--- config.mk ---
export PLATFORM = ihp-sg13g2
export DESIGN_NAME = bus_arbiter_flat
export DESIGN_NICKNAME = d
export VERILOG_FILES = /design/src/rtl/bus_arbiter_if.sv /design/src/rtl/bus_arbiter.sv /design/src/flat_wrapper.sv
export SDC_FILE = /design/constraint.sdc
export NUM_CORES = 1
export LEC_CHECK = 0
export BUFFER_PORTS_ARGS = -buffer_cell sg13g2_buf_2
export CORE_MARGIN = 20
export CORE_UTILIZATION = 40
export CTS_BUF_LIST = sg13g2_buf_16
export DETAILED_ROUTE_END_ITERATION = 6
export GPL_ROUTABILITY_DRIVEN = 0
export GPL_TIMING_DRIVEN = 0
export PLACE_DENSITY = 0.72
export SYNTH_ARGS = -nofsm -noshare
export SYNTH_HDL_FRONTEND = slang
export SYNTH_SLANG_ARGS = --single-unit
--- constraint.sdc ---
create_clock -name clk -period 2.5 [get_ports clk]
set_clock_uncertainty 0.1 [all_clocks]
set_input_delay 0.5 -clock clk [delete_from_list [all_inputs] [get_ports clk]]
set_output_delay 0.5 -clock clk [all_outputs]
set_load 0.005 [all_outputs]
--- src/rtl/bus_arbiter_if.sv ---
// Master-side and pad-side signals of the two-master nibble bus arbiter.
// The slave modport is the arbiter's view; master is the view of the masters/pads.
interface bus_arbiter_if #(
  parameter int ADDR_W = 11,
  parameter int DATA_W = 4
);
  logic              m0_req;
  logic [ADDR_W-1:0] m0_addr;
  logic              m0_rw;
  logic [DATA_W-1:0] m0_wdata;
  logic [DATA_W-1:0] m0_rdata;
  logic              m0_ack;

  logic              m1_req;
  logic [ADDR_W-1:0] m1_addr;
  logic              m1_rw;
  logic [DATA_W-1:0] m1_wdata;
  logic [DATA_W-1:0] m1_rdata;
  logic              m1_ack;

  logic [ADDR_W-1:0] bus_addr;
  logic              bus_rw;
  logic [DATA_W-1:0] bus_data_out;
  logic [DATA_W-1:0] bus_data_in;
  logic              busy;
  logic              grant_id;

  modport slave (
    input  m0_req, m0_addr, m0_rw, m0_wdata,
    input  m1_req, m1_addr, m1_rw, m1_wdata,
    input  bus_data_in,
    output m0_rdata, m0_ack, m1_rdata, m1_ack,
    output bus_addr, bus_rw, bus_data_out, busy, grant_id
  );

  modport master (
    output m0_req, m0_addr, m0_rw, m0_wdata,
    output m1_req, m1_addr, m1_rw, m1_wdata,
    output bus_data_in,
    input  m0_rdata, m0_ack, m1_rdata, m1_ack,
    input  bus_addr, bus_rw, bus_data_out, busy, grant_id
  );
endinterface

--- src/rtl/bus_arbiter.sv ---
// Round-robin arbiter sharing one external nibble bus between CPU (m0) and loader (m1).
// Fixed-length accesses of WAIT_CYCLES bus cycles, then a one-cycle ack to the winner.
module bus_arbiter #(
  parameter int ADDR_W      = 11,
  parameter int DATA_W      = 4,
  parameter int WAIT_CYCLES = 1
) (
  input  logic         clk,
  input  logic         rst,
  bus_arbiter_if.slave bus
);
  localparam int CNT_W = (WAIT_CYCLES > 1) ? $clog2(WAIT_CYCLES) : 1;
  localparam logic [CNT_W-1:0] CNT_LAST = CNT_W'(WAIT_CYCLES - 1);

  typedef enum logic [1:0] {S_IDLE, S_ACCESS, S_ACK} state_t;

  state_t            r_state;
  logic [CNT_W-1:0]  r_cnt;
  logic [ADDR_W-1:0] r_addr;
  logic              r_rw;
  logic [DATA_W-1:0] r_wdata;
  logic [DATA_W-1:0] r_rdata;
  logic              r_ack0;
  logic              r_ack1;
  logic              r_busy;
  logic              r_gid;
  logic              r_last;

  logic w_any;
  logic w_pick;

  // On a tie the master that did not win last time gets the bus.
  assign w_any  = bus.m0_req | bus.m1_req;
  assign w_pick = (bus.m0_req && bus.m1_req) ? ~r_last : bus.m1_req;

  always_ff @(posedge clk) begin
    if (rst) begin
      r_state <= S_IDLE;
      r_cnt   <= '0;
      r_addr  <= '0;
      r_rw    <= 1'b0;
      r_wdata <= '0;
      r_rdata <= '0;
      r_ack0  <= 1'b0;
      r_ack1  <= 1'b0;
      r_busy  <= 1'b0;
      r_gid   <= 1'b0;
      r_last  <= 1'b1;
    end else begin
      case (r_state)
        S_IDLE: begin
          r_ack0 <= 1'b0;
          r_ack1 <= 1'b0;
          r_rw   <= 1'b0;
          if (w_any) begin
            r_addr  <= w_pick ? bus.m1_addr  : bus.m0_addr;
            r_rw    <= w_pick ? bus.m1_rw    : bus.m0_rw;
            r_wdata <= w_pick ? bus.m1_wdata : bus.m0_wdata;
            r_gid   <= w_pick;
            r_last  <= w_pick;
            r_cnt   <= '0;
            r_busy  <= 1'b1;
            r_state <= S_ACCESS;
          end
        end
        S_ACCESS: begin
          r_cnt <= r_cnt + 1'b1;
          if (r_cnt == CNT_LAST) begin
            // Sample read data at the end of the last wait cycle; writes leave rdata alone.
            if (!r_rw) r_rdata <= bus.bus_data_in;
            r_rw    <= 1'b0;
            r_ack0  <= ~r_gid;
            r_ack1  <= r_gid;
            r_state <= S_ACK;
          end
        end
        S_ACK: begin
          r_ack0  <= 1'b0;
          r_ack1  <= 1'b0;
          r_busy  <= 1'b0;
          r_state <= S_IDLE;
        end
        default: begin
          r_ack0  <= 1'b0;
          r_ack1  <= 1'b0;
          r_rw    <= 1'b0;
          r_busy  <= 1'b0;
          r_state <= S_IDLE;
        end
      endcase
    end
  end

  assign bus.bus_addr     = r_addr;
  assign bus.bus_rw       = r_rw;
  assign bus.bus_data_out = r_wdata;
  assign bus.m0_rdata     = r_rdata;
  assign bus.m1_rdata     = r_rdata;
  assign bus.m0_ack       = r_ack0;
  assign bus.m1_ack       = r_ack1;
  assign bus.busy         = r_busy;
  assign bus.grant_id     = r_gid;
endmodule

--- src/flat_wrapper.sv ---
// flat-port wrapper written by rule: the top's interface ports become plain ports
module bus_arbiter_flat 
#(
  parameter int ADDR_W      = 11,
  parameter int DATA_W      = 4,
  parameter int WAIT_CYCLES = 1
)
  (clk, rst, bus_m0_req, bus_m0_addr, bus_m0_rw, bus_m0_wdata, bus_m1_req, bus_m1_addr, bus_m1_rw, bus_m1_wdata, bus_bus_data_in, bus_m0_rdata, bus_m0_ack, bus_m1_rdata, bus_m1_ack, bus_bus_addr, bus_bus_rw, bus_bus_data_out, bus_busy, bus_grant_id);
  bus_arbiter_if #(.ADDR_W(ADDR_W), .DATA_W(DATA_W)) bus_i ();
  input  logic clk;
  input  logic rst;
  input wire logic [$bits(bus_i.m0_req)-1:0] bus_m0_req;
  input wire logic [$bits(bus_i.m0_addr)-1:0] bus_m0_addr;
  input wire logic [$bits(bus_i.m0_rw)-1:0] bus_m0_rw;
  input wire logic [$bits(bus_i.m0_wdata)-1:0] bus_m0_wdata;
  input wire logic [$bits(bus_i.m1_req)-1:0] bus_m1_req;
  input wire logic [$bits(bus_i.m1_addr)-1:0] bus_m1_addr;
  input wire logic [$bits(bus_i.m1_rw)-1:0] bus_m1_rw;
  input wire logic [$bits(bus_i.m1_wdata)-1:0] bus_m1_wdata;
  input wire logic [$bits(bus_i.bus_data_in)-1:0] bus_bus_data_in;
  output wire logic [$bits(bus_i.m0_rdata)-1:0] bus_m0_rdata;
  output wire logic [$bits(bus_i.m0_ack)-1:0] bus_m0_ack;
  output wire logic [$bits(bus_i.m1_rdata)-1:0] bus_m1_rdata;
  output wire logic [$bits(bus_i.m1_ack)-1:0] bus_m1_ack;
  output wire logic [$bits(bus_i.bus_addr)-1:0] bus_bus_addr;
  output wire logic [$bits(bus_i.bus_rw)-1:0] bus_bus_rw;
  output wire logic [$bits(bus_i.bus_data_out)-1:0] bus_bus_data_out;
  output wire logic [$bits(bus_i.busy)-1:0] bus_busy;
  output wire logic [$bits(bus_i.grant_id)-1:0] bus_grant_id;
  assign bus_i.m0_req = bus_m0_req;
  assign bus_i.m0_addr = bus_m0_addr;
  assign bus_i.m0_rw = bus_m0_rw;
  assign bus_i.m0_wdata = bus_m0_wdata;
  assign bus_i.m1_req = bus_m1_req;
  assign bus_i.m1_addr = bus_m1_addr;
  assign bus_i.m1_rw = bus_m1_rw;
  assign bus_i.m1_wdata = bus_m1_wdata;
  assign bus_i.bus_data_in = bus_bus_data_in;
  assign bus_m0_rdata = bus_i.m0_rdata;
  assign bus_m0_ack = bus_i.m0_ack;
  assign bus_m1_rdata = bus_i.m1_rdata;
  assign bus_m1_ack = bus_i.m1_ack;
  assign bus_bus_addr = bus_i.bus_addr;
  assign bus_bus_rw = bus_i.bus_rw;
  assign bus_bus_data_out = bus_i.bus_data_out;
  assign bus_busy = bus_i.busy;
  assign bus_grant_id = bus_i.grant_id;
  bus_arbiter #(.ADDR_W(ADDR_W), .DATA_W(DATA_W), .WAIT_CYCLES(WAIT_CYCLES)) u_core (.clk(clk), .rst(rst), .bus(bus_i));
endmodule
==> reports/metrics.yaml, run 1 <==
logic_synthesis:
  avgSynthCellArea_um2: 20.23
  synth_warnings: 1
  synthCells: 125
  synth_most_common_cell: "dfrbpq_1"
  synthesis.area_um2: 2529
  yosysTopAreaCell: "dfrbpq_1"
  yosys-top-cells-count: "dfrbpq_1, mux2_1, a21o_1, and2_1, nor2b_1"
  synth_top_area_share_pct: 54.23
  yosysSeqAreaShare_pct: 54.23
  synth_area_leaders: "dfrbpq_1, mux2_1, a21o_1"
  synth.distinct_cells: 22
  ys.flop_type: "dfrbpq_1"
  ys_seq_elements: 28
sta:
  finalCriticalPeriod_ns: 1.675
  finalHoldViolCount: 0
  maxSlewViolCount: 0
  finalSetupViolCount: 0
  max_freq_mhz: 597.0
  drv_fanout: 0
  worst_slew_pin_slew_ns: 0.2562
  period_share_pct: 67.00
  rsz0062_at_grt: "false"
  fin_setup_tns_ns: 0
  max_slew_margin_pct: 89.78
routing:
  wl_metal4_um: 12
  wl_metal3_um: 2508
  drt_iter0_drc: 36
  viasPerCell: 4.846
  drt-pass1-iter-count: 2
  drt-metal2-wl_um: 2746
  drtAntennaViolNets: 0
  post-route-drc-count: 0
  wirelength_um: 5266
  vias: 1100
  wire_per_inst_um: 23.20
place:
  port_buffers: 66
  dpl.hpwl_um: 4395
  dp.cells: 222
die:
  core_area_um2: 5988
  rows: 20
  dieWidth_um: 119.5
  tapCellCount: 0
  dieHeight_um: 119.5
  die_area_um2: 14290
  io_pins: 68
  initial_core_util_pct: 42.24
clock_tree:
  ctsResizeCount: 0
  cts_buffers: 5
  cts_setup_buffers: 0
  clk_latency_ns: 0.13
  clkSinkCount: 28
  cts_root_buf: "buf_16"
  h-tree-depth: 2
  path_clk_slew_ns: 0.02
  cts_tree: "done"
  ctsLongestPathBuffers: 2
  hold_buffers: 0
cells_and_area:
  final_cells: 227
  area_growth_syn_to_layout_pct: 41.54
  fin_nets: 269
  n_antenna_cell: 0
  drive_gt1_share_pct: 34.80
  fill_cells: 326
worst_setup_path:
  cp_cell_sequence: "buf_4, buf_1, nor3_1, and2_1, buf_2, buf_8, buf_1, a21o_1"
  cp-start-kind: "input port"
  arrival_ns: 1.59
  criticalPathCategory: "input port to flip-flop"
  cpMostUsedCell: "buf_1"
  required_ns: 2.42
  crit_buf_inv: 5
  max_stage_delay_ns: 0.21
  critPathCaptureType: "flip-flop"
  crit_slowest_cell: "nor3_1"
  cp_top_family: "buffers and inverters"
  critPathMaxFanout: 8
power:
  power_leakage_nw: 174.1
  peakVddDrop_v: 0.002171
  power.density_nw_per_um2: 344.9
global_route:
  grt_pass1_vias: 1188
  grtUsageTotal_pct: 5.332
  grt_pass1_wl_um: 7934
  antenna_found_initial: 0
  grt_max_degree: 9
  overflow: 0
status:
  status: "finished clean"
flow_run:
  maxCapViolations: 0
hold_path:
  min-delay-path-class: "flip-flop to flip-flop"
-- worst paths after layout --
kind	from	endpoint	slack [ns]	cells after the start
hold / removal	u_core.bus.busy$_SDFFE_PP0P_	u_core.bus.busy$_SDFFE_PP0P_	0.19	2
hold reg to reg	u_core.bus.busy$_SDFFE_PP0P_	u_core.bus.busy$_SDFFE_PP0P_	0.19	2
setup reg to reg	u_core.r_state[1]$_SDFFE_PP0P_	u_core.bus.bus_addr[2]$_SDFFE_PP0P_	1.19	6
setup / recovery	rst	u_core.bus.bus_addr[2]$_SDFFE_PP0P_	0.83	8
-- power breakdown --
group | internal, mW | switching [mW] | total [mW]
Sequential | 0.658 | 0.0150 | 0.673
Combinational | 0.0912 | 0.0594 | 0.151
Clock | 0.291 | 0.120 | 0.411
-- worst min-delay path: stages, from the launching register on --
cell	delay (ns)
dfrbpq_1	0.17
a21oi_1	0.05
nor3_1	0.03
-- cell usage in the layout (no fill, tap or decap) --
cell,count
buf_16,5
nor2_1,3
buf_8,2
nor2b_2,1
tiehi,28
a21oi_1,3
nand3b_1,1
nor2b_1,8
dfrbpq_1,28
nand2b_1,1
nor3_1,4
buf_1,8
nand3_1,1
buf_2,68
a21o_1,19
mux2_1,20
buf_4,1
and2_1,16
a22oi_1,1
or2_1,1
a21oi_2,2
inv_1,5
xnor2_1,1
-- stage by stage --
| stage | power, mW | setup WS [ns] | hold slack, ns | utilization [%] | cell area [um2] |
|---|---|---|---|---|---|
| 2_1_floorplan | 0.7605 | 1.177 | 0.1721 | - | 2725 |
| 3_3_place_gp | 0.8253 | 1.001 | 0.1734 | 55.52 | 3324 |
| 3_5_place_dp | 0.8298 | 0.6741 | 0.1851 | 56.00 | 3353 |
| 4_1_cts | 1.245 | 0.8106 | 0.1942 | 59.79 | 3580 |
| 5_1_grt | 1.276 | 0.7120 | 0.2036 | 59.79 | 3580 |
| 6_report | 1.235 | 0.8250 | 0.1915 | 59.79 | 3580 |
-- flip-flops by register name, summed over array words and instances, names as in the netlist --
register,cells
u_core.bus.bus_addr,11
u_core.bus.bus_data_out,4
u_core.bus.m0_rdata,4
u_core.r_state,2
u_core.bus.bus_rw,1
u_core.bus.busy,1
u_core.bus.grant_id,1
u_core.bus.m0_ack,1
u_core.bus.m1_ack,1
u_core.r_cnt,1
u_core.r_last,1
-- layout make-up --
type / count / area [um2] / area share (%)
Sequential cell: 28 / 1372 / 38.32
Multi-Input combinational cell: 82 / 1014 / 28.33
Timing Repair Buffer: 70 / 627.8 / 17.54
Clock buffer: 5 / 226.8 / 6.336
Tie cell: 28 / 203.2 / 5.677
Buffer: 9 / 108.9 / 3.041
Inverter: 5 / 27.22 / 0.7603
-- cells by family (layout without fill, tap and decap cells) --
kind of cell	Yosys count	in the layout	synth area share (%)
AOI/OAI and AO/OA	25	25	12.19
xor gates and xnor gates	1	1	0.5739
buffers and inverters	14	89	5.380
DFF	28	28	54.23
muxes	20	20	14.35
other	1	28	0.2869
and+or+nand+nor	36	36	12.98
-- layer usage --
metal / vias to the layer above / global-route usage (%) / share of wire (%)
Metal3: 4 / 8.806 / 48
Metal5: - / 0 / 0
Metal1: 620 / - / -
Metal4: 0 / 0 / 0.23
Metal2: 476 / 13.06 / 52
(Power assumes the default switching activity.)
==> run 2, diff against run 1 <==
Settings changed: PLACE_DENSITY 0.72 to 0.75.
Clock period 2.5 ns to 1.4 ns, I/O delays scaled along.
==> run 2 against run 1 <==
  * Register-to-register slack got worse by 1.0 ns
  * Final cell count increased by 2.6%
  * Via count decreased by 1.0%
  * Critical path depth unchanged
  * Combinational power increased by 81%
  * Sequential cell count unchanged
  * Largest cell class unchanged
==> reports/metrics.yaml, run 2 (synthesized netlist as in run 1, its figures left out) <==
global_route:
  grt_max_degree: 9  # unchanged
  antenna_found_initial: 0  # unchanged
  grt_pass1_vias: 1192  # +0.34%
  grtUsageTotal_pct: 5.187  # -0.15 points
  use_metal3_pct: 8.097  # -0.71 points
  grt_pass1_wl_um: 7956  # +0.28%
  grt-busiest-layer: "Metal2"
  metal4_usage_pct: 0  # unchanged
  overflow: 0  # unchanged
  use_metal2_pct: 13.33  # +0.27 points
worst_setup_path:
  criticalPathCategory: "input port to flip-flop"
  arrival_ns: 1.19  # -0.40 ns
  cp-start-kind: "input port"
  cp_cell_sequence: "buf_4, buf_1, nor3_2, and2_1, buf_2, buf_8, buf_2, a21o_1"
  cp_top_family: "buffers and inverters"
  critPathMaxFanout: 8  # unchanged
  r2r_cells: 6  # unchanged
  crit_slowest_cell: "buf_1"
  worst-r2r-setup-slack_ns: 0.19  # -1.00 ns
  cpMostUsedCell: "buf_2"
  required_ns: 1.32  # -1.10 ns
  critPathCaptureType: "flip-flop"
  crit_buf_inv: 5  # unchanged
  max_stage_delay_ns: 0.15  # -0.06 ns
  r2r_end: "u_core.bus.bus_data_out[0]$_SDFFE_PP0P_"
  worstSetupPathDepth: 8  # unchanged
  r2r-start: "u_core.r_state[1]$_SDFFE_PP0P_"
sta:
  period_share_pct: 91.07
  maxSlewViolCount: 0  # unchanged
  whs_ns: 0.1776  # -0.01392 ns
  drv_fanout: 0  # unchanged
  finalHoldViolCount: 0  # unchanged
  worst_slew_pin_slew_ns: 0.2293  # -0.02684 ns
  max_freq_mhz: 784.3
  max_slew_margin_pct: 90.85  # +1.1 points
  fin_ws_ns: 0.1250  # -0.7000 ns
  finalCriticalPeriod_ns: 1.275
  rsz0062_at_grt: "false"
  finalSetupViolCount: 0  # unchanged
routing:
  viasPerCell: 4.674  # -3.5%
  drt_iter0_drc: 23  # -36%
  vias: 1089  # -1.0%
  wirelength_um: 5268  # about the same
  post-route-drc-count: 0  # unchanged
  drt-pass1-iter-count: 3  # +1
  drtAntennaViolNets: 0  # unchanged
  wire_per_inst_um: 22.61  # -2.5%
clock_tree:
  clkSinkCount: 28  # unchanged
  cts_root_buf: "buf_16"
  h-tree-depth: 2  # unchanged
  cts_tree: "done"
  hold_buffers: 0  # unchanged
  clk_latency_ns: 0.13  # about the same
  path_clk_slew_ns: 0.02  # about the same
  ctsLongestPathBuffers: 2  # unchanged
  cts_buffers: 5  # unchanged
flow_run:
  maxCapViolations: 0  # unchanged
die:
  io_pins: 68  # unchanged
  dieHeight_um: 119.5  # unchanged
  core_area_um2: 5988  # unchanged
  die_area_um2: 14290  # unchanged
  initial_core_util_pct: 42.24  # unchanged
  dieWidth_um: 119.5  # unchanged
  tapCellCount: 0  # unchanged
  rows: 20  # unchanged
cells_and_area:
  largest_reg_flops: 11  # unchanged
  area_growth_syn_to_layout_pct: 43.62
  final_common_cell: "buf_2"
  n_antenna_cell: 0  # unchanged
  fin_nets: 275  # +2.2%
  drive_gt1_share_pct: 34.76  # -0.038 points
  fill_cells: 329  # +0.92%
  final_cell_mix: "buf_2, dfrbpq_1, tiehi"
power:
  total_power_mw: 2.209  # +79%
  power_leakage_nw: 171.8  # -1.3%
  power.density_nw_per_um2: 608.2  # +76%
  peakVddDrop_v: 0.003835  # +77%
hold_path:
  hp-start: "rst"
  min-delay-path-class: "input port to flip-flop"
  holdPathEnd: "u_core.bus.m0_rdata[3]$_SDFFE_PP0P_"
  holdPathStages: 2  # unchanged
place:
  dpl.hpwl_um: 4407  # +0.28%
  port_buffers: 66  # unchanged
  post-place-ws_ns: -0.1758  # -0.8498 ns
status:
  status: "finished clean"
==> run 2: area by class of cell <==
class	count	area (um2)	share of cell area (%)
Sequential cell	28	1372	37.76
Clock buffer	5	226.8	6.244
Inverter	5	27.22	0.7493
Buffer	9	108.9	2.997
Tie cell	28	203.2	5.594
Multi-Input combinational cell	82	1022	28.12
Timing Repair Buffer	76	673.1	18.53
==> run 2: worst max path at each step <==
stage | from | to | slack (ns)
final | rst | u_core.bus.bus_data_out[0]$_SDFFE_PP0P_ | 0.13
after global routing | rst | u_core.bus.bus_data_out[0]$_SDFFE_PP0P_ | 0.04
after CTS | rst | u_core.bus.bus_data_out[0]$_SDFFE_PP0P_ | 0.02
after detailed placement | rst | u_core.bus.bus_data_out[0]$_SDFFE_PP0P_ | -0.18
after global placement | bus_m1_req | u_core.bus.bus_data_out[1]$_SDFFE_PP0P_ | 0.14
after floorplan | bus_m1_req | u_core.bus.bus_addr[0]$_SDFFE_PP0P_ | 0.30
==> run 2: report_power, final <==
group / internal [mW] / switching (mW)
clock: 0.520 / 0.213
sequential: 1.18 / 0.0274
combinational: 0.167 / 0.106
total: 1.86 / 0.346
==> run 2: stage by stage <==
step                TNS (ns)  util [%]  cells  cell area (um2)
CTS                        0     59.91    227             3587
global placement           0     55.52    218             3324
floorplan                  0         -    152             2725
global route               0     60.67    233             3632
detailed placement    -1.403     56.00    222             3353
finish                     0     60.67    233             3632
==> run 2: routing by layer <==
layer | routed length, um | share of wire, %
Metal5 | 0 | 0
Metal4 | 29 | 0.55
Metal3 | 2208 | 42
Metal2 | 3029 | 57
==> run 2: timing repair <==
action	CTS	global route
setup buffers	0	6
gates resized for setup	1	1
setup endpoints to repair	8	8
endpoints found under the hold margin	0	0
==> run 3, diff against run 2 <==
Settings changed: SETUP_SLACK_MARGIN from default to 0.2.
==> run 3 against run 2 <==
  * Final cell count down 1.3%
  * Worst hold slack better by 0.0060 ns
  * Maximum frequency up 11%
  * Sequential share of layout area about the same
  * Combinational power about the same
  * Die area unchanged
  * Via count down 2.4%
  * Clock-buffer cell count unchanged
  * Largest power group unchanged
  * Highest routed layer unchanged
==> reports/metrics.yaml, run 3 (synthesized netlist as in run 1, its figures left out) <==
status:
  status: "finished clean"
clock_tree:
  cts_tree: "done"
  clkSinkCount: 28  # unchanged
  path_clk_slew_ns: 0.02  # about the same
  h-tree-depth: 2  # unchanged
  cts_buffers: 5  # unchanged
  clk_latency_ns: 0.13  # about the same
  hold_buffers: 0  # unchanged
  cts_root_buf: "buf_16"
  ctsLongestPathBuffers: 2  # unchanged
routing:
  wl_metal4_um: 29  # unchanged
  drt-pass1-iter-count: 3  # unchanged
  post-route-drc-count: 0  # unchanged
  drt-metal2-wl_um: 3084  # +1.8%
  wirelength_um: 5296  # +0.53%
  drtAntennaViolNets: 0  # unchanged
  drt_iter0_drc: 25  # +8.7%
  vias: 1063  # -2.4%
  wire_per_inst_um: 23.03  # +1.8%
  viasPerCell: 4.622  # -1.1%
  wl_metal3_um: 2181  # -1.2%
cells_and_area:
  fin_nets: 272  # -1.1%
  fin_area_um2: 3634  # about the same
  n_antenna_cell: 0  # unchanged
  final_common_cell: "buf_2"
  drive_gt1_share_pct: 36.52  # +1.8 points
  largest_reg_flops: 11  # unchanged
  fill_cells: 327  # -0.61%
  final_cell_mix: "buf_2, dfrbpq_1, tiehi"
  final_core_util_pct: 60.70  # about the same
  area_growth_syn_to_layout_pct: 43.69  # about the same
power:
  power_leakage_nw: 172.6  # +0.45%
  p_sw_uw: 348.3  # +0.55%
  total_power_mw: 2.214  # +0.21%
  peakVddDrop_v: 0.004449  # +16%
  power.density_nw_per_um2: 609.2  # +0.16%
  clkPwrFrac_pct: 33.2  # about the same
  p_seq_share_pct: 54.3  # about the same
  swShare_pct: 15.73  # +0.054 points
  p_int_mw: 1.865  # +0.14%
  share_comb_of_total_power_pct: 12.5  # about the same
sta:
  drv_fanout: 0  # unchanged
  finalCriticalPeriod_ns: 1.147  # -0.1277 ns
  fin_ws_ns: 0.2527  # +0.1277 ns
  maxSlewViolCount: 0  # unchanged
  worst_slew_pin_slew_ns: 0.2308  # +0.001407 ns
  period_share_pct: 81.95  # -9.1 points
  finalHoldViolCount: 0  # unchanged
  max_freq_mhz: 871.6  # +11%
  max_slew_margin_pct: 90.80  # about the same
  rsz0062_at_grt: "false"
  finalSetupViolCount: 0  # unchanged
  fin_setup_tns_ns: 0  # unchanged
die:
  io_pins: 68  # unchanged
  core_area_um2: 5988  # unchanged
  tapCellCount: 0  # unchanged
  dieHeight_um: 119.5  # unchanged
  initial_core_util_pct: 42.24  # unchanged
  die_area_um2: 14290  # unchanged
  rows: 20  # unchanged
  dieWidth_um: 119.5  # unchanged
worst_setup_path:
  critPathCaptureType: "flip-flop"
  cp_cell_sequence: "buf_4, buf_4, nor3_2, and2_1, buf_4, buf_8, buf_4, a21o_1"
  worst-r2r-setup-slack_ns: 0.26  # +0.07 ns
  cp_top_family: "buffers and inverters"
  worstSetupPathDepth: 8  # unchanged
  critPathMaxFanout: 8  # unchanged
  required_ns: 1.32  # about the same
  crit_buf_inv: 5  # unchanged
  arrival_ns: 1.06  # -0.13 ns
  r2r_end: "u_core.bus.m0_rdata[0]$_SDFFE_PP0P_"
  crit_slowest_cell: "and2_1"
  r2r_cells: 4  # -2
  max_stage_delay_ns: 0.12  # -0.03 ns
  critPathLaunch: "rst"
  criticalPathCategory: "input port to flip-flop"
  cpMostUsedCell: "buf_4"
  endpoint: "u_core.bus.bus_data_out[0]$_SDFFE_PP0P_"
  cp-start-kind: "input port"
  r2r-start: "u_core.r_state[0]$_SDFFE_PP0P_"
place:
  placed_area_um2: 3353  # unchanged
  dpl.hpwl_um: 4407  # unchanged
  post-place-ws_ns: -0.1758  # unchanged
  port_buffers: 66  # unchanged
global_route:
  grtUsageTotal_pct: 5.187  # unchanged
  antenna_found_initial: 0  # unchanged
  grt_pass1_wl_um: 7970  # +0.18%
  grt_max_degree: 9  # unchanged
  grt_pass1_vias: 1194  # +0.17%
  overflow: 0  # unchanged
hold_path:
  min-delay-path-class: "flip-flop to flip-flop"
  hp-start: "u_core.bus.busy$_SDFFE_PP0P_"
flow_run:
  maxCapViolations: 0  # unchanged
[run 3: cell count changes in the layout (fill, tap and decap cells not counted), sizes merged]
cell | previous run | this run
buf | 90 | 87
[run 3: tightest hold or removal path, delay by kind of cell (launching register included)]
kind,cells,cell delay (ns)
flops,1,0.17
compound gates,1,0.04
simple gates,1,0.03
[run 3: layer usage]
layer | track usage (%) | part of all wire, %
Metal5 | 0 | 0
Metal4 | 0 | 0.55
Metal3 | 8.173 | 41
Metal2 | 13.22 | 58
[run 3: final cells by class]
class / count / area (um2) / share of cell area (%)
sequential: 28 / 1372 / 37.74
multi-input combinational: 82 / 1025 / 28.21
timing repair buffer: 73 / 665.9 / 18.32
clock buffer: 5 / 226.8 / 6.241
tie: 28 / 203.2 / 5.592
buffer: 9 / 114.3 / 3.145
inverter: 5 / 27.22 / 0.7489
[run 3: per-stage QoR]
| step | hold slack [ns] | cells |
|---|---|---|
| global placement | 0.1770 | 218 |
| global route | 0.1804 | 230 |
| detailed placement | 0.1774 | 222 |
| finish | 0.1837 | 230 |
| floorplan | 0.1721 | 152 |
| CTS | 0.1748 | 230 |
[run 3: power groups by stage]
stage	Sequential (mW)	Combinational, mW	Clock [mW]
global route	1.21	0.304	0.774
global placement	1.21	0.264	0
floorplan	1.21	0.152	0
CTS	1.20	0.279	0.746
finish	1.20	0.276	0.734
detailed placement	1.21	0.271	0
[run 3: how the worst min path moves through the flow]
stage,end,cells after the start
4_1_cts,u_core.bus.m0_rdata[3]$_SDFFE_PP0P_,2
3_3_place_gp,u_core.bus.busy$_SDFFE_PP0P_,2
5_1_grt,u_core.bus.m0_rdata[3]$_SDFFE_PP0P_,2
3_5_place_dp,u_core.bus.busy$_SDFFE_PP0P_,2
6_report,u_core.bus.busy$_SDFFE_PP0P_,2
2_1_floorplan,u_core.bus.busy$_SDFFE_PP0P_,2
[run 3: timing repair]
action / 4_1_cts / 5_1_grt
setup buffers: 3 / 0
gates resized for setup: 5 / 3
cloned: 0 / 0
pin swaps: 1 / 0
setup endpoints to repair: 10 / 8
